Note: the PDK is modified. The flow below ran on ASAP7 with modified .lib files, in which the cells' delays, pin capacitances and power were randomly rescaled. The results are therefore not those of the original ASAP7. The other PDK files (.lef, .gds, wire RC) are unchanged.

$ cat config.mk
export PLATFORM = asap7
export DESIGN_NAME = piece_fall_ctrl
export DESIGN_NICKNAME = d
export VERILOG_FILES = /design/src/rtl/tetris_pkg.sv /design/src/rtl/move_arbiter.sv /design/src/rtl/piece_fall_ctrl.sv
export SDC_FILE = /design/constraint.sdc
export NUM_CORES = 1
export LEC_CHECK = 0
export BC_NLDM_LIB_FILES = /design/modified/asap7sc7p5t_AO_RVT_FF_nldm_211120.lib /design/modified/asap7sc7p5t_INVBUF_RVT_FF_nldm_220122.lib /design/modified/asap7sc7p5t_OA_RVT_FF_nldm_211120.lib /design/modified/asap7sc7p5t_SIMPLE_RVT_FF_nldm_211120.lib /design/modified/asap7sc7p5t_SEQ_RVT_FF_nldm_220123.lib
export BUFFER_PORTS_ARGS = -buffer_cell BUFx2_ASAP7_75t_R
export CAP_MARGIN = 25
export CORE_MARGIN = 2
export CORE_UTILIZATION = 45
export CORNER = BC
export CTS_CLUSTER_SIZE = 30
export DETAILED_ROUTE_END_ITERATION = 6
export PLACE_DENSITY = 0.64
export SYNTH_ARGS = -nofsm -noshare
export SYNTH_HDL_FRONTEND = slang
export SYNTH_HIERARCHICAL = 1
export SYNTH_MINIMUM_KEEP_SIZE = 0
export SYNTH_SLANG_ARGS = --single-unit
export TNS_END_PERCENT = 50
$ cat constraint.sdc
# times in ps, capacitances in fF
create_clock -name clk -period 460 [get_ports clk]
set_input_delay 69 -clock clk [delete_from_list [all_inputs] [get_ports clk]]
set_output_delay 69 -clock clk [all_outputs]
set_load 2 [all_outputs]
$ cat src/rtl/tetris_pkg.sv
// tetris_pkg: shared state/move encodings, geometry constants and piece codes
package tetris_pkg;
  localparam int X_W = 5;
  localparam int Y_W = 5;
  localparam int SPAWN_X = 4;
  typedef enum logic [2:0] {S_IDLE, S_SPAWN, S_PLAY, S_CHECK, S_LOCK, S_OVER} state_t;
  typedef enum logic [2:0] {MK_SPAWN, MK_GRAV, MK_DOWN, MK_ROT, MK_LEFT, MK_RIGHT} kind_t;
  localparam logic [2:0] PC_I = 3'd0;
  localparam logic [2:0] PC_O = 3'd1;
  localparam logic [2:0] PC_T = 3'd2;
  localparam logic [2:0] PC_S = 3'd3;
  localparam logic [2:0] PC_Z = 3'd4;
  localparam logic [2:0] PC_J = 3'd5;
  localparam logic [2:0] PC_L = 3'd6;
endpackage

$ cat src/rtl/move_arbiter.sv
// move_arbiter: priority select of one move event and its candidate pose
module move_arbiter
  import tetris_pkg::*;
#(
  parameter int X_W = tetris_pkg::X_W,
  parameter int Y_W = tetris_pkg::Y_W
) (
  input  logic                  tick,
  input  logic                  btn_down,
  input  logic                  btn_rot,
  input  logic                  btn_left,
  input  logic                  btn_right,
  input  logic signed [X_W-1:0] pos_x,
  input  logic        [Y_W-1:0] pos_y,
  input  logic        [1:0]     rot,
  output logic                  valid,
  output kind_t                 kind,
  output logic signed [X_W-1:0] cand_x,
  output logic        [Y_W-1:0] cand_y,
  output logic        [1:0]     cand_rot
);
  // gravity beats down beats rotate beats left beats right; x/y wrap and the checker rejects
  always_comb begin
    valid = tick | btn_down | btn_rot | btn_left | btn_right;
    kind = tick ? MK_GRAV : btn_down ? MK_DOWN : btn_rot ? MK_ROT : btn_left ? MK_LEFT : MK_RIGHT;
    cand_x = kind == MK_LEFT ? pos_x - X_W'(1) : kind == MK_RIGHT ? pos_x + X_W'(1) : pos_x;
    cand_y = (kind == MK_GRAV || kind == MK_DOWN) ? pos_y + Y_W'(1) : pos_y;
    cand_rot = kind == MK_ROT ? rot + 2'd1 : rot;
  end
endmodule

$ cat src/rtl/piece_fall_ctrl.sv
// piece_fall_ctrl: active-piece FSM with collision-check and lock handshakes
module piece_fall_ctrl
  import tetris_pkg::*;
#(
  parameter int SPAWN_X = tetris_pkg::SPAWN_X,
  parameter int X_W = tetris_pkg::X_W,
  parameter int Y_W = tetris_pkg::Y_W
) (
  input  logic                  clk,
  input  logic                  rst_n,
  input  logic                  start,
  input  logic                  game_clk,
  input  logic                  btn_left,
  input  logic                  btn_right,
  input  logic                  btn_rot,
  input  logic                  btn_down,
  input  logic        [2:0]     piece_in,
  output logic                  ce,
  output logic        [2:0]     piece_type,
  output logic signed [X_W-1:0] pos_x,
  output logic        [Y_W-1:0] pos_y,
  output logic        [1:0]     rot,
  output logic                  chk_req,
  output logic signed [X_W-1:0] chk_x,
  output logic        [Y_W-1:0] chk_y,
  output logic        [1:0]     chk_rot,
  input  logic                  chk_ack,
  input  logic                  chk_ok,
  output logic                  lock_req,
  input  logic                  lock_ack,
  output logic                  game_over,
  output logic        [15:0]    pieces
);
  state_t state;
  kind_t kind, mv_kind;
  logic tick_pend, mv_valid;
  logic signed [X_W-1:0] mv_x;
  logic [Y_W-1:0] mv_y;
  logic [1:0] mv_rot;

  move_arbiter #(.X_W(X_W), .Y_W(Y_W)) u_arb (
    .tick(tick_pend | game_clk), .btn_down(btn_down), .btn_rot(btn_rot),
    .btn_left(btn_left), .btn_right(btn_right), .pos_x(pos_x), .pos_y(pos_y), .rot(rot),
    .valid(mv_valid), .kind(mv_kind), .cand_x(mv_x), .cand_y(mv_y), .cand_rot(mv_rot)
  );

  // game FSM; ce/chk_req/lock_req/game_over are registered alongside each transition
  always_ff @(posedge clk or negedge rst_n) begin
    if (!rst_n) begin
      state <= S_IDLE;
      kind <= MK_SPAWN;
      tick_pend <= 1'b0;
      ce <= 1'b0;
      chk_req <= 1'b0;
      lock_req <= 1'b0;
      game_over <= 1'b0;
      piece_type <= '0;
      pos_x <= '0;
      pos_y <= '0;
      rot <= '0;
      chk_x <= '0;
      chk_y <= '0;
      chk_rot <= '0;
      pieces <= '0;
    end else begin
      if (game_clk && (state == S_SPAWN || state == S_CHECK || state == S_LOCK)) tick_pend <= 1'b1;
      case (state)
        S_IDLE: if (start) state <= S_SPAWN;
        S_SPAWN: begin
          piece_type <= piece_in;
          pos_x <= X_W'(SPAWN_X);
          pos_y <= '0;
          rot <= '0;
          chk_x <= X_W'(SPAWN_X);
          chk_y <= '0;
          chk_rot <= '0;
          kind <= MK_SPAWN;
          chk_req <= 1'b1;
          state <= S_CHECK;
        end
        S_PLAY: if (mv_valid) begin
          chk_x <= mv_x;
          chk_y <= mv_y;
          chk_rot <= mv_rot;
          kind <= mv_kind;
          chk_req <= 1'b1;
          ce <= 1'b0;
          state <= S_CHECK;
          if (mv_kind == MK_GRAV) tick_pend <= 1'b0;
        end
        S_CHECK: if (chk_ack) begin
          chk_req <= 1'b0;
          if (chk_ok) begin
            pos_x <= chk_x;
            pos_y <= chk_y;
            rot <= chk_rot;
            ce <= 1'b1;
            state <= S_PLAY;
          end else if (kind == MK_SPAWN) begin
            game_over <= 1'b1;
            state <= S_OVER;
          end else if (kind == MK_GRAV || kind == MK_DOWN) begin
            lock_req <= 1'b1;
            state <= S_LOCK;
          end else begin
            ce <= 1'b1;
            state <= S_PLAY;
          end
        end
        S_LOCK: if (lock_ack) begin
          lock_req <= 1'b0;
          pieces <= pieces + {15'd0, ~&pieces};
          state <= S_SPAWN;
        end
        S_OVER: if (start) begin
          pieces <= '0;
          game_over <= 1'b0;
          state <= S_SPAWN;
        end
        default: state <= S_IDLE;
      endcase
    end
  end
endmodule

$ cat asap7_excerpts/config.mk
# Excerpt of asap7/config.mk
# The design's config.mk overrides what is set with ?=.
export DONT_USE_CELLS          = *x1p*_ASAP7* *xp*_ASAP7*
export DONT_USE_CELLS          += SDF* ICG*
export PLACE_DENSITY ?= 0.60
export MIN_ROUTING_LAYER       ?= M2
export MIN_CLK_ROUTING_LAYER   ?= M4
export MAX_ROUTING_LAYER       ?= M7
$ cat asap7_excerpts/tech.lef
# Excerpt of asap7/lef/asap7_tech_1x_201209.lef
LAYER M2
  TYPE ROUTING ;
  DIRECTION HORIZONTAL ;
  WIDTH 0.018 ;
  PITCH 0.045 0.036 ;
END M2
LAYER M3
  TYPE ROUTING ;
  DIRECTION VERTICAL ;
  PITCH 0.036 ;
  WIDTH 0.018 ;
END M3
LAYER M4
  TYPE ROUTING ;
  DIRECTION HORIZONTAL ;
  PITCH 0.048 ;
  WIDTH 0.024 ;
END M4
LAYER M5
  TYPE ROUTING ;
  DIRECTION VERTICAL ;
  PITCH 0.048 ;
  WIDTH 0.024 ;
END M5
LAYER M6
  TYPE ROUTING ;
  DIRECTION HORIZONTAL ;
  PITCH 0.064 ;
  WIDTH 0.032 ;
END M6
LAYER M7
  TYPE ROUTING ;
  DIRECTION VERTICAL ;
  PITCH 0.064 ;
  WIDTH 0.032 ;
  TYPE ROUTING ;
  DIRECTION VERTICAL ;
END M7
# Excerpt of asap7/lef/asap7sc7p5t_28_R_1x_220121a.lef
SITE asap7sc7p5t
  CLASS CORE ;
  SIZE 0.054 BY 0.270 ;
END asap7sc7p5t
$ cat asap7_excerpts/setRC.tcl
# Excerpt of asap7/setRC.tcl
# kohm/um and fF/um, for estimates until the routed wires are extracted.
set_layer_rc -layer M2 -resistance 4.62311E-02 -capacitance 1.84542E-01
set_layer_rc -layer M3 -resistance 3.63251E-02 -capacitance 1.53955E-01
set_layer_rc -layer M4 -resistance 2.03083E-02 -capacitance 1.89434E-01
set_layer_rc -layer M5 -resistance 1.93005E-02 -capacitance 1.71593E-01
set_layer_rc -layer M6 -resistance 1.18619E-02 -capacitance 1.76146E-01
set_layer_rc -layer M7 -resistance 1.25311E-02 -capacitance 1.47030E-01
set_wire_rc -signal -resistance 3.23151E-02 -capacitance 1.73323E-01
set_wire_rc -clock -resistance 5.13971E-02 -capacitance 1.44549E-01
$ cat asap7_excerpts/modified/cells.lib
/* modified .lib: these are not the original PDK's values */
/* Excerpt of the modified library that the flow read. It holds, for a selection of cell families,
   the type with the most instances after synthesis of the first run. It also covers part of the
   worst setup path after synthesis of the first run. Some of that path's arcs have their delay
   table, with only the index points near the path's slews and loads. The other tables are samples,
   cut to their first index points. Units and nominal conditions, the same in each file, are given
   once. Everything else is left out. */
/* /design/modified/asap7sc7p5t_AO_RVT_FF_nldm_211120.lib (modified) */
library (asap7sc7p5t_AO_RVT_FF_nldm_211120) {
  delay_model : table_lookup;
  capacitive_load_unit (1,ff);
  leakage_power_unit : "1pW";
  time_unit : "1ps";
  voltage_unit : "1V";
  input_threshold_pct_fall : 50;
  input_threshold_pct_rise : 50;
  nom_voltage : 0.77;
  output_threshold_pct_fall : 50;
  output_threshold_pct_rise : 50;
  slew_lower_threshold_pct_fall : 10;
  slew_lower_threshold_pct_rise : 10;
  slew_upper_threshold_pct_fall : 90;
  slew_upper_threshold_pct_rise : 90;
  lu_table_template (delay_template_7x7_x1) {
    variable_1 : input_net_transition;
    variable_2 : total_output_net_capacitance;
  }
  power_lut_template (power_template_7x7_x1) {
    variable_1 : input_transition_time;
    variable_2 : total_output_net_capacitance;
  }
  cell (AO21x1_ASAP7_75t_R) {
    area : 0.08748;
    leakage_power () {
      value : 114.821;
    }
    pin (Y) {
      direction : output;
      function : "(A1 * A2) + (B)";
      internal_power () {
        related_pin : "B";
        when : "(!A1 * !A2)";
        rise_power (power_template_7x7_x1) {
          index_1 ("5, 10, 20");
          index_2 ("0.72, 1.44, 2.88");
          values ( \
            "0.0896854, 0.0939046, 0.0975636", \
            "0.085379, 0.0888509, 0.0926381", \
            "0.0828576, 0.0860047, 0.0900043" \
          );
        }
      }
    }
    pin (A1) {
      direction : input;
      capacitance : 0.651008;
      rise_capacitance : 0.651008;
      fall_capacitance : 0.642177;
    }
    pin (A2) {
      direction : input;
      capacitance : 0.665882;
      rise_capacitance : 0.665882;
      fall_capacitance : 0.665701;
    }
    pin (B) {
      direction : input;
      capacitance : 0.666186;
      rise_capacitance : 0.658159;
      fall_capacitance : 0.666186;
    }
  }
  cell (AO21x2_ASAP7_75t_R) {
    area : 0.10206;
    pin (Y) {
      direction : output;
      function : "(A1 * A2) + (B)";
      timing () {
        related_pin : "A1";
        timing_sense : positive_unate;
        timing_type : combinational;
        cell_fall (delay_template_7x7_x1) {
          index_1 ("40, 80");
          index_2 ("2.88, 5.76");
          values ( \
            "54.5018, 62.1503", \
            "67.9519, 75.8603" \
          );
        }
      }
    }
    pin (A1) {
      direction : input;
      capacitance : 0.650617;
      rise_capacitance : 0.650617;
      fall_capacitance : 0.643552;
    }
    pin (A2) {
      direction : input;
      capacitance : 0.667336;
      rise_capacitance : 0.667256;
      fall_capacitance : 0.667336;
    }
    pin (B) {
      direction : input;
      capacitance : 0.667602;
      rise_capacitance : 0.660047;
      fall_capacitance : 0.667602;
    }
  }
}
/* /design/modified/asap7sc7p5t_INVBUF_RVT_FF_nldm_220122.lib (modified) */
library (asap7sc7p5t_INVBUF_RVT_FF_nldm_211120) {
  lu_table_template (delay_template_7x7_x1) {
    variable_1 : input_net_transition;
    variable_2 : total_output_net_capacitance;
  }
  power_lut_template (power_template_7x7_x1) {
    variable_1 : input_transition_time;
    variable_2 : total_output_net_capacitance;
  }
  cell (BUFx2_ASAP7_75t_R) {
    area : 0.0729;
    leakage_power () {
      value : 142.645;
    }
    pin (Y) {
      direction : output;
      function : "A";
    }
    pin (A) {
      direction : input;
      capacitance : 0.663598;
      rise_capacitance : 0.663598;
      fall_capacitance : 0.663212;
    }
  }
  cell (BUFx3_ASAP7_75t_R) {
    area : 0.08748;
    pin (Y) {
      direction : output;
      function : "A";
      timing () {
        related_pin : "A";
        timing_sense : positive_unate;
        timing_type : combinational;
        cell_fall (delay_template_7x7_x1) {
          index_1 ("10, 20, 40");
          index_2 ("2.88, 5.76, 11.52, 23.04");
          values ( \
            "27.5674, 32.4176, 41.0089, 57.2798", \
            "33.0815, 37.9408, 46.555, 62.8129", \
            "41.5164, 46.5912, 55.3749, 71.7099" \
          );
        }
      }
    }
    pin (A) {
      direction : input;
      capacitance : 0.79754;
      rise_capacitance : 0.797371;
      fall_capacitance : 0.79754;
    }
  }
  cell (INVx1_ASAP7_75t_R) {
    area : 0.04374;
    leakage_power () {
      value : 45.3365;
    }
    pin (Y) {
      direction : output;
      function : "!A";
      timing () {
        related_pin : "A";
        timing_sense : negative_unate;
        timing_type : combinational;
        cell_rise (delay_template_7x7_x1) {
          index_1 ("5, 10");
          index_2 ("0.72, 1.44, 2.88");
          values ( \
            "6.33211, 8.73981, 13.4545", \
            "8.13408, 10.7901, 15.4835" \
          );
        }
      }
      internal_power () {
        related_pin : "A";
        rise_power (power_template_7x7_x1) {
          index_1 ("5, 10, 20");
          index_2 ("0.72, 1.44");
          values ( \
            "0.0952295, 0.0980776", \
            "0.0916897, 0.0934038", \
            "0.0929262, 0.093596" \
          );
        }
      }
    }
    pin (A) {
      direction : input;
      capacitance : 0.717902;
      rise_capacitance : 0.717862;
      fall_capacitance : 0.717902;
    }
  }
}
/* /design/modified/asap7sc7p5t_OA_RVT_FF_nldm_211120.lib (modified) */
library (asap7sc7p5t_OA_RVT_FF_nldm_211120) {
  lu_table_template (delay_template_7x7_x1) {
    variable_1 : input_net_transition;
    variable_2 : total_output_net_capacitance;
  }
  cell (OAI21x1_ASAP7_75t_R) {
    area : 0.11664;
    leakage_power () {
      value : 93.4061;
    }
    pin (Y) {
      direction : output;
      function : "(!A1 * !A2) + (!B)";
      timing () {
        related_pin : "A1";
        timing_sense : negative_unate;
        timing_type : combinational;
        cell_rise (delay_template_7x7_x1) {
          index_1 ("5, 10");
          index_2 ("0.72, 1.44, 2.88");
          values ( \
            "8.38651, 10.494, 14.5717", \
            "10.0425, 12.1169, 16.2071" \
          );
        }
      }
    }
    pin (A1) {
      direction : input;
      capacitance : 1.31356;
      rise_capacitance : 1.31356;
      fall_capacitance : 1.29842;
    }
    pin (A2) {
      direction : input;
      capacitance : 1.14366;
      rise_capacitance : 1.14227;
      fall_capacitance : 1.14366;
    }
    pin (B) {
      direction : input;
      capacitance : 1.46162;
      rise_capacitance : 1.46097;
      fall_capacitance : 1.46162;
    }
  }
}
/* /design/modified/asap7sc7p5t_SIMPLE_RVT_FF_nldm_211120.lib (modified) */
library (asap7sc7p5t_SIMPLE_RVT_FF_nldm_250407) {
  lu_table_template (delay_template_7x7) {
    variable_1 : input_net_transition;
    variable_2 : total_output_net_capacitance;
  }
  cell (AND3x1_ASAP7_75t_R) {
    area : 0.08748;
    cell_leakage_power : 115.423;
    leakage_power () {
      value : 115.423;
    }
    pin (Y) {
      direction : output;
      function : "(A * B * C)";
      timing () {
        related_pin : "C";
        timing_sense : positive_unate;
        timing_type : combinational;
        cell_fall (delay_template_7x7) {
          index_1 ("10, 20, 40");
          index_2 ("0.72, 1.44, 2.88");
          values ( \
            "13.8889, 15.9569, 19.7072", \
            "16.9331, 19.0354, 22.819", \
            "21.2096, 23.3881, 27.2349" \
          );
        }
      }
    }
    pin (A) {
      direction : input;
      capacitance : 0.895051;
      rise_capacitance : 0.893818;
      fall_capacitance : 0.895051;
    }
    pin (B) {
      direction : input;
      capacitance : 0.839052;
      rise_capacitance : 0.839052;
      fall_capacitance : 0.823748;
    }
    pin (C) {
      direction : input;
      capacitance : 0.884221;
      rise_capacitance : 0.884221;
      fall_capacitance : 0.867865;
    }
  }
  cell (NAND2x1_ASAP7_75t_R) {
    area : 0.08748;
    cell_leakage_power : 116.106;
    leakage_power () {
      value : 116.106;
    }
    pin (Y) {
      direction : output;
      function : "(!A) + (!B)";
      timing () {
        related_pin : "B";
        timing_sense : negative_unate;
        timing_type : combinational;
        cell_fall (delay_template_7x7) {
          index_1 ("5, 10");
          index_2 ("2.88, 5.76");
          values ( \
            "14.6372, 23.5635", \
            "16.9316, 25.8798" \
          );
        }
      }
    }
    pin (A) {
      direction : input;
      capacitance : 1.23004;
      rise_capacitance : 1.23004;
      fall_capacitance : 1.19165;
    }
    pin (B) {
      direction : input;
      capacitance : 1.23183;
      rise_capacitance : 1.22999;
      fall_capacitance : 1.23183;
    }
  }
  cell (NOR2x1_ASAP7_75t_R) {
    area : 0.08748;
    cell_leakage_power : 77.5252;
    leakage_power () {
      value : 77.5252;
    }
    pin (Y) {
      direction : output;
      function : "(!A * !B)";
      timing () {
        related_pin : "A";
        timing_sense : negative_unate;
        timing_type : combinational;
        cell_rise (delay_template_7x7) {
          index_1 ("5, 10, 20");
          index_2 ("0.72, 1.44");
          values ( \
            "10.0221, 12.8124", \
            "11.8222, 14.7016", \
            "14.1415, 17.5745" \
          );
        }
      }
    }
    pin (A) {
      direction : input;
      capacitance : 1.25286;
      rise_capacitance : 1.21066;
      fall_capacitance : 1.25286;
    }
    pin (B) {
      direction : input;
      capacitance : 1.26982;
      rise_capacitance : 1.26982;
      fall_capacitance : 1.26756;
    }
  }
  cell (OR3x1_ASAP7_75t_R) {
    area : 0.08748;
    cell_leakage_power : 82.2716;
    leakage_power () {
      value : 82.2716;
    }
    pin (Y) {
      direction : output;
      function : "(A) + (B) + (C)";
      timing () {
        related_pin : "C";
        timing_sense : positive_unate;
        timing_type : combinational;
        cell_fall (delay_template_7x7) {
          index_1 ("20, 40");
          index_2 ("1.44, 2.88, 5.76");
          values ( \
            "40.321, 47.2225, 59.199", \
            "44.5903, 51.6911, 63.8369" \
          );
        }
      }
    }
    pin (A) {
      direction : input;
      capacitance : 0.660232;
      rise_capacitance : 0.660232;
      fall_capacitance : 0.658992;
    }
    pin (B) {
      direction : input;
      capacitance : 0.619319;
      rise_capacitance : 0.607475;
      fall_capacitance : 0.619319;
    }
    pin (C) {
      direction : input;
      capacitance : 0.652731;
      rise_capacitance : 0.639495;
      fall_capacitance : 0.652731;
    }
  }
  cell (TIEHIx1_ASAP7_75t_R) {
    area : 0.04374;
    cell_leakage_power : 1.26268;
    leakage_power () {
      value : 1.26268;
    }
    pin (H) {
      direction : output;
      function : "1";
    }
  }
  cell (XNOR2x2_ASAP7_75t_R) {
    area : 0.16038;
    cell_leakage_power : 237.722;
    leakage_power () {
      value : 237.722;
    }
    pin (Y) {
      direction : output;
      function : "(A * B) + (!A * !B)";
      timing () {
        related_pin : "A";
        timing_sense : non_unate;
        timing_type : combinational;
        cell_rise (delay_template_7x7) {
          index_1 ("5, 10");
          index_2 ("1.44, 2.88, 5.76");
          values ( \
            "25.2971, 28.0633, 33.0297", \
            "26.7067, 29.4795, 34.4408" \
          );
        }
      }
    }
    pin (A) {
      direction : input;
      capacitance : 1.158;
      rise_capacitance : 1.15114;
      fall_capacitance : 1.158;
    }
    pin (B) {
      direction : input;
      capacitance : 1.08534;
      rise_capacitance : 1.08534;
      fall_capacitance : 0.982492;
    }
  }
}
/* /design/modified/asap7sc7p5t_SEQ_RVT_FF_nldm_220123.lib (modified) */
library (asap7sc7p5t_SEQ_RVT_FF_nldm_220123) {
  lu_table_template (delay_template_7x7) {
    variable_1 : input_net_transition;
    variable_2 : total_output_net_capacitance;
  }
  power_lut_template (passive_power_template_7x1) {
    variable_1 : input_transition_time;
  }
  cell (DFFASRHQNx1_ASAP7_75t_R) {
    area : 0.37908;
    leakage_power () {
      value : 181.137;
    }
    pin (QN) {
      direction : output;
      function : "IQN";
      timing () {
        related_pin : "CLK";
        timing_sense : non_unate;
        timing_type : rising_edge;
        cell_rise (delay_template_7x7) {
          index_1 ("5, 10");
          index_2 ("0.72, 1.44");
          values ( \
            "40.6383, 44.5234", \
            "42.3049, 46.2011" \
          );
        }
      }
    }
    pin (CLK) {
      direction : input;
      capacitance : 0.543404;
      rise_capacitance : 0.543404;
      fall_capacitance : 0.543195;
      internal_power () {
        when : "(!D * !RESETN * !SETN * !QN)";
        rise_power (passive_power_template_7x1) {
          index_1 ("5, 10");
          values ( \
            "0.31443, 0.30988" \
          );
        }
      }
    }
    pin (D) {
      direction : input;
      capacitance : 0.673303;
      rise_capacitance : 0.673303;
      fall_capacitance : 0.670152;
    }
    pin (RESETN) {
      direction : input;
      capacitance : 0.867142;
      rise_capacitance : 0.867142;
      fall_capacitance : 0.864327;
    }
    pin (SETN) {
      direction : input;
      capacitance : 1.25762;
      rise_capacitance : 1.25508;
      fall_capacitance : 1.25762;
    }
    ff (IQN,IQNN) {
      clear : "!SETN";
      clocked_on : "CLK";
      next_state : "!D";
      preset : "!RESETN";
    }
  }
}
(results with the modified .lib)
=== Cells and area after synthesis of the first run, for the excerpt's cell types ===
{| class="wikitable"
|+ Cells by type
! library cell !! number !! area (um^2)
|-
| INVx1 || 65 || 2.843
|-
| DFFASRHQNx1 || 54 || 20.470
|-
| AO21x1 || 28 || 2.449
|-
| OR3x1 || 27 || 2.362
|-
| AND3x1 || 24 || 2.100
|-
| OAI21x1 || 17 || 1.983
|-
| NAND2x1 || 14 || 1.225
|-
| NOR2x1 || 14 || 1.225
|-
| XNOR2x2 || 8 || 1.283
|-
| BUFx2 || 7 || 0.510
|-
| BUFx3 || 5 || 0.437
|-
| AO21x2 || 2 || 0.204
|-
| TIEHIx1 || 1 || 0.044
|-
| other types (22) || 76 || 8.923
|-
| total || 342 || 46.058
|}

=== Cell delays on the worst setup path before layout of the first run ===
OpenSTA, ideal clock, no wires.

* Path kind: input -> register
* Arrival at the input port: 69.0 ps

{| class="wikitable"
|+ Arc by arc
! library cell !! arc !! edges !! input transition (ps) !! fanout !! load capacitance (fF) !! arc delay (ps) !! output arrival (ps)
|-
| INVx1 || A to Y || fall to rise || 0.0 || 1 || 1.23 || 6.1 || 75.1
|-
| NAND2x1 || B to Y || rise to fall || 10.0 || 6 || 4.48 || 21.9 || 97.0
|-
| OR3x1 || B to Y || fall to fall || 38.0 || 4 || 3.61 || 56.0 || 152.9
|-
| OR3x1 || C to Y || fall to fall || 37.1 || 5 || 4.73 || 58.8 || 211.8
|-
| AO21x2 || A1 to Y || fall to fall || 45.3 || 6 || 5.14 || 62.3 || 274.1
|-
| BUFx3 || A to Y || fall to fall || 32.5 || 10 || 8.68 || 47.8 || 321.9
|-
| AND3x1 || C to Y || fall to fall || 32.3 || 1 || 1.30 || 21.3 || 343.2
|-
| AOI21x1 || B to Y || fall to rise || 10.3 || 1 || 0.67 || 16.4 || 359.6
|}

* Data arrival time: 359.6 ps
* Data required time: 441.2 ps
* Path slack: 81.6 ps

(results with the modified .lib)
==> results by group, run 1 <==
Flow run
  – Count of max-cap constraint violations: 0

Pwr
  – Fraction of power spent switching nets: between 50 and 60%
  – Total power per unit cell area: 11,500 mW/mm²
  – Clock group share of total power: between 15 and 20%
  – Total Power Consumption: 0.632 mW
  – Share of power burned in registers: about 36%
  – Sw Pwr: 0.318 mW
  – Internal Pwr Total: between 0.3 and 0.4 mW
  – Peak supply drop: 0.00336 V
  – Static leakage: roughly 36 nW
  – Part of the power in combinational logic: between 40% and 50%

Clocking
  – Clock-pin transition on the worst setup and hold timing paths: around 68 ps
  – Root buffer cell: BUFx2
  – Clk Latency, worst-skew pair: ~85 ps
  – Number of buffers added by the clock tree synthesis step: 5
  – CTS tree: built
  – Clock Sinks: 54
  – Total number of H-tree levels: 2
  – Deepest clock path buffer count: 2

STA
  – Hold violation count in the final report: 0
  – Peak clock frequency supported by timing: 2.67 GHz
  – Worst slack on hold paths: about 11 ps
  – Actual transition at the worst max-transition pin: around 180 ps
  – Final-report setup violation count: 0
  – Worst setup margin: approximately 85 ps
  – Final critical-path required period: 375 ps
  – Final TNS setup: 0 ps
  – Normalized max-slew margin: between 40% and 50%
  – Share of the clock period used by the worst path after layout: 81.6%
  – Setup repair after global routing missed its margin: no
  – Worst clock skew: a little over 9 ps
  – Max Slew Vio Count: 0

Routing
  – DR DRC count: 0
  – Detailed-route via count: 3,382
  – First drt pass iteration count: 3
  – Vias per inst: approximately 6.5
  – Violation count after the first detailed-routing iteration: 95
  – Post-DR wirelength/cell: around 1.9 µm
  – Antenna-violating nets left: 0
  – Final wirelength: around 1000 µm

Synth
  – Number of cells produced by synthesis: 342
  – Most used DFF post-synth: DFFASRHQNx1
  – Part of the Yosys area used for sequential elements: 44.4%
  – Total of flip-flops plus latches after synthesis: 54
  – Syn. warnings: 33
  – Synth Cell Area: ~46 µm²
  – Distinct cell type count of the synthesized netlist: 35
  – Synthesized area per cell: 0.135 µm²
  – Async SR Flop Fraction: 100%

Cells and area
  – Footprint of the multi-input gates: about 22 µm²
  – Most used cells in the layout excluding fill and tap cells: 66 x BUFx2, 65 x INVx1, 54 x DFFASRHQNx1, 54 x TIEHIx1, 28 x AO21x1
  – Number of nets in the finished design: approximately 470
  – Filler cells: ~560
  – Most common cell after layout, fill and taps aside: BUFx2
  – Post-route cell area: 54.9 µm²
  – Non-filler instance count after layout: ~520
  – Number of antenna diodes: 0
  – Final standard cell utilization of the core: a little under three fifths
  – FF/Latch Area: ~20 µm²
  – Synthesis-to-finish area growth: 19.2%
  – Share of post-route cells with drive strength above 1: 25.9%

Placed design
  – Gp weighted congestion: 0.574
  – Post-detailed-placement half-perimeter wirelength: approximately 760 µm
  – Placement Setup Slack: roughly 45 ps
  – Total placed instance area: ~54 µm²
  – Cell Count Post-Placement: 516
  – Buffers on Ports: 60

Floorplanning
  – Die Area: approximately 200 µm²
  – Number of placed I/O pins: 61
  – Die span in y: between 10 and 15 µm
  – Std-Cell Rows: 36
  – Core area: roughly 98 µm²
  – Die Wd: between 10 and 15 µm
  – Initial core utilization: a little under half

Critical path
  – Kind of critical path: reg2reg
  – Critical register-to-register path endpoint: chk_y[4]
  – Slack of the worst reg-to-reg path: approximately 85 ps
  – WP buf/inv: 0
  – Category of the worst setup path launch point: flip-flop
  – Required @ worst endpoint: roughly 530 ps
  – Critical path's most frequent cell: OR3x1
  – CP max-delay cell: AOI21x1
  – Delay of the slowest cell on the worst path: between 90 and 100 ps
  – Crit path cell chain: NAND2x1 > OR3x1 > OR3x1 > AOI21x1 > AO21x1
  – Data arrival at the endpoint of the critical path: about 440 ps
  – Nature of the critical path endpoint: flip-flop
  – Largest delay contributor family on the critical path: simple AND/OR/NAND/NOR gates
  – Reg-to-reg critical path startpoint: tick_pend
  – Crit path max fanout: 15
  – Worst R2R Path Depth: 5

GRT
  – Pin count of the biggest net entering global routing: 55
  – GRT Total Usage: around 6.1%
  – Total global routing overflow: 0
  – First-pass GRT wire length: 1.59 mm
  – Vias in the first global route: between 3,000 and 4,000

Min path
  – Beginning of the worst hold path: piece_in[1]
  – Worst min-delay path category: in2reg
  – Hold path cells: 2
  – Worst min-delay path endpoint: piece_type[1]

Run status
  – Result of the run: complete, no violations
==> cell usage after synthesis, types with 3 or more instances <==
cell type / instances / share of area (%)
AND5x1: 4 / 1.0
OR4x2: 3 / 0.76
OR2x2: 3 / 0.57
XNOR2x2: 8 / 2.8
BUFx3: 5 / 0.95
DFFASRHQNx1: 54 / 44
OA22x2: 3 / 0.95
AOI21x1: 6 / 1.5
OA21x2: 10 / 2.2
NAND2x1: 14 / 2.7
OA211x2: 5 / 1.3
INVx1: 65 / 6.2
BUFx2: 7 / 1.1
XOR2x2: 4 / 1.4
AND2x2: 8 / 1.5
AO21x1: 28 / 5.3
NOR2x1: 14 / 2.7
OR4x1: 9 / 2.0
AND3x1: 24 / 4.6
OR3x1: 27 / 5.1
AND4x1: 5 / 1.1
AOI211x1: 3 / 1.1
OAI21x1: 17 / 4.3
==> power groups by stage <==
stage | combinational [mW] | clock (mW) | sequential [mW]
floorplan | 0.276 | 0 | 0.208
global placement | 0.308 | 0 | 0.230
detailed placement | 0.309 | 0 | 0.231
CTS | 0.310 | 0.0978 | 0.229
global route | 0.324 | 0.102 | 0.233
finish | 0.307 | 0.0963 | 0.229
==> flip-flops by register name, summed over array words and instances, names as in the netlist <==
signal	cells
ce	1
chk_req	1
chk_rot	2
chk_x	5
chk_y	5
game_over	1
kind	3
lock_req	1
piece_type	3
pieces	16
pos_x	5
pos_y	5
rot	2
state	3
tick_pend	1
==> what timing repair did <==
item / CTS / global route
hold buffers: 0 / 1
gates resized for setup: 0 / 0
setup buffers: 0 / 0
hold endpoints to repair: 0 / 1
==> cells by family (layout without fill, tap and decap cells) <==
logic type | count (synthesis) | after routing | share of synthesized area (%)
compound gates | 79 | 79 | 18.6
xor+xnor | 14 | 14 | 4.94
buf+inv | 79 | 136 | 8.77
flops | 54 | 54 | 44.4
other cells | 1 | 54 | 0.0950
simple gates | 115 | 115 | 23.2
==> cell type report <==
class                      count  share of cell area (%)
sequential                    54                    37.3
timing repair buffer          63                    8.53
tap                           72                    3.82
multi-input combinational    208                    39.2
inverter                      66                    5.37
tie                           54                    4.30
clock buffer                   7                    1.51
==> worst max path at each step <==
stage	slack, ps	from	end	cells past startpoint
2_1_floorplan	82	game_clk	chk_x[2]	8
3_3_place_gp	51	game_clk	chk_y[3]	7
3_5_place_dp	45	game_clk	chk_rot[1]	7
4_1_cts	87	tick_pend	chk_y[4]	5
5_1_grt	74	tick_pend	chk_y[4]	5
6_report	85	tick_pend	chk_y[4]	5
==> metal layers <==
layer	up-vias	global-route usage, %	wire length [µm]
M2	1888	13.1	387
M1	1309	-	-
M5	0	1.43	30
M3	153	12.6	491
M6	0	0	0
M4	32	2.76	90
M7	-	0	0
==> worst reg2reg max path, delay by kind of cell, from the launching register on <==
kind / cells / stage delay [ps]
flip-flops: 1 / 63
AND/OR/NAND/NOR: 3 / 151
AO/OA/AOI/OAI: 2 / 144
No activity file was read; power rests on OpenSTA's default activity.
==> run 2: changes to the inputs <==
- PLACE_DENSITY: 0.64 -> 0.66
- clock period: 460 -> 305 ps (I/O delays scaled with it)
(results with the modified .lib)
==> results by group, run 2 (synthesized netlist as in run 1, its figures left out) <==
Run status
  – Result of the run: complete, no violations (unchanged)

STA
  – Final-report setup violation count: 0 (unchanged)
  – Worst clock skew: 8.42 ps (was 9.31 ps)
  – Max Slew Vio Count: 0 (unchanged)
  – Peak clock frequency supported by timing: 3.29 GHz (was 2.67 GHz)
  – Share of the clock period used by the worst path after layout: 99.7% (was 81.6%)
  – Worst slack on hold paths: 5.45 ps (was 10.9 ps)
  – Actual transition at the worst max-transition pin: 112 ps (was 177 ps)
  – Hold violation count in the final report: 0 (unchanged)
  – Final TNS setup: 0 ps (unchanged)
  – Normalized max-slew margin: 64.9% (was 44.7%)
  – Setup repair after global routing missed its margin: yes (was no)
  – Final critical-path required period: 304 ps (was 375 ps)

GRT
  – Total global routing overflow: 0 (unchanged)
  – Most utilized layer in the global route result: M2 (unchanged)
  – M3 usage: 13.3% (was 12.6%)
  – Vias in the first global route: 3,356 (was 3,081)
  – GRT Total Usage: 6.37% (was 6.12%)
  – First-pass GRT wire length: 1.66 mm (was 1.59 mm)
  – Pin count of the biggest net entering global routing: 24 (was 55)
  – M2 Track Usage GR: 13.6% (was 13.1%)
  – M4 GRT Util: 2.76% (unchanged)

Pwr
  – Internal Pwr Total: 0.530 mW (was 0.314 mW)
  – Fraction of power spent switching nets: 48.8% (was 50.3%)
  – Part of the power in combinational logic: 55.1% (was 48.5%)
  – Clock group share of total power: 14.6% (was 15.2%)
  – Share of power burned in registers: 30.3% (was 36.2%)
  – Sw Pwr: 0.505 mW (was 0.318 mW)
  – Total power per unit cell area: 17,700 mW/mm² (was 11,500 mW/mm²)
  – Static leakage: 42.6 nW (was 36.2 nW)
  – Peak supply drop: 0.00585 V (was 0.00336 V)

Routing
  – Vias per inst: 6.45 (about the same)
  – Final wirelength: 1.03 mm (was 999 µm)
  – First drt pass iteration count: 4 (was 3)
  – Detailed-route via count: 3,639 (was 3,382)
  – DR DRC count: 0 (unchanged)
  – Post-DR wirelength/cell: 1.82 µm (was 1.91 µm)
  – Antenna-violating nets left: 0 (unchanged)
  – Violation count after the first detailed-routing iteration: 68 (was 95)

Clocking
  – CTS tree: built (unchanged)
  – Clock-pin transition on the worst setup and hold timing paths: 70 ps (was 68 ps)
  – Clk Latency, worst-skew pair: 84 ps (was 85 ps)
  – Root buffer cell: BUFx2 (unchanged)
  – Total number of H-tree levels: 2 (unchanged)
  – Number of buffers added by the clock tree synthesis step: 5 (unchanged)
  – Deepest clock path buffer count: 2 (unchanged)
  – Clock Sinks: 54 (unchanged)

Cells and area
  – Number of antenna diodes: 0 (unchanged)
  – Synthesis-to-finish area growth: 27.2% (was 19.2%)
  – Footprint of the multi-input gates: 21.8 µm² (was 21.5 µm²)
  – Most common cell after layout, fill and taps aside: BUFx2 (unchanged)
  – Filler cells: 587 (was 557)
  – Final standard cell utilization of the core: 60.0% (was 56.2%)
  – Most flops, register: pieces (unchanged)
  – Number of nets in the finished design: 505 (was 466)
  – FF/Latch Area: 20.5 µm² (unchanged)
  – Max FFs per register: 16 (unchanged)
  – Share of post-route cells with drive strength above 1: 32.9% (was 25.9%)
  – Most used cells in the layout excluding fill and tap cells: 71 x BUFx2, 64 x INVx1, 54 x DFFASRHQNx1, 54 x TIEHIx1, 32 x BUFx3 (was 66 x BUFx2, 65 x INVx1, 54 x DFFASRHQNx1, 54 x TIEHIx1, 28 x AO21x1)

Critical path
  – Crit path max fanout: 4 (was 15)
  – Required @ worst endpoint: 389 ps (was 528 ps)
  – Delay of the slowest cell on the worst path: 67 ps (was 91 ps)
  – Data arrival at the endpoint of the critical path: 388 ps (was 443 ps)
  – Kind of critical path: reg2reg (unchanged)
  – CP max-delay cell: DFFASRHQNx1 (was AOI21x1)
  – Nature of the critical path endpoint: flip-flop (unchanged)
  – Crit path cell chain: OR4x1 > OR2x2 > OR3x1 > OR4x2 > AO21x2 (was NAND2x1 > OR3x1 > OR3x1 > AOI21x1 > AO21x1)
  – Category of the worst setup path launch point: flip-flop (unchanged)

Floorplanning
  – Die span in y: 14.1 µm (unchanged)
  – Initial core utilization: 47.2% (unchanged)
  – Die Wd: 14.1 µm (unchanged)
  – Number of placed I/O pins: 61 (unchanged)
  – Core area: 97.6 µm² (unchanged)
  – Die Area: 199 µm² (unchanged)
  – Std-Cell Rows: 36 (unchanged)

Placed design
  – Gp weighted congestion: 0.555 (was 0.574)
  – Buffers on Ports: 60 (unchanged)
  – Post-detailed-placement half-perimeter wirelength: 815 µm (was 756 µm)

Flow run
  – Count of max-cap constraint violations: 0 (unchanged)

Min path
  – Worst min-delay path category: in2reg (unchanged)
## run 2: power by group through the flow
stage | clock network (mW) | logic [mW] | registers [mW]
2_1_floorplan | 0 | 0.421 | 0.315
3_3_place_gp | 0 | 0.559 | 0.317
3_5_place_dp | 0 | 0.561 | 0.317
4_1_cts | 0.153 | 0.569 | 0.314
5_1_grt | 0.158 | 0.600 | 0.318
6_report | 0.151 | 0.570 | 0.313
## run 2: through the flow
stage / power, mW / setup slack (ps) / cell area, µm² / cells
after floorplan: 0.736 / -30.8 / 48.5 / 395
after global placement: 0.876 / -20.7 / 56.9 / 547
after detailed placement: 0.878 / -26.0 / 56.9 / 547
after CTS: 1.04 / 1.47 / 58.4 / 562
after global routing: 1.08 / -1.51 / 58.6 / 564
final: 1.03 / 0.915 / 58.6 / 564
## run 2: final cells by class
type	instances	share of cell area [%]
clock buffer	7	1.42
clock inverter	1	0.124
inverter	66	5.05
multi-input combinational	209	37.1
sequential	54	34.9
tap	72	3.58
tie	54	4.03
timing repair buffer	101	13.7
## run 2: worst max-delay path: cells and delay by family, from the launching register on
family | cells | cell delay [ps]
compound gates | 1 | 42
flops | 1 | 67
simple gates | 4 | 194
## run 2: path summary, 6_finish.rpt
| check | start | to | slack [ps] | cells after the start |
|---|---|---|---|---|
| min reg2reg | pos_x[1] | pos_x[1] | 42 | 1 |
| min | game_clk | tick_pend | 5 | 4 |
| min in group asynchronous | rst_n | chk_req | 15 | 3 |
| max reg2reg | pieces[4] | pieces[13] | 0.9 | 5 |
| max | pieces[4] | pieces[13] | 0.9 | 5 |
| max in group asynchronous | rst_n | piece_type[0] | 246 | 3 |
## run 2: timing repair
item                       in CTS  in global routing
hold buffers                    6                  0
cloned                          1                  0
setup endpoints to repair      15                 16
setup buffers                   0                  2
pin swaps                       1                 13
resized for setup               2                  1
hold endpoints to repair       20                  0
## run 2: metal layers
metal  wire length (µm)  up-vias  part of all wire (%)
M3                  520      213                    51
M7                    0        -                     0
M1                    -     1391                     -
M6                    0        0                     0
M2                  373     2002                    36
M5                   25        0                   2.4
M4                  110       33                    11
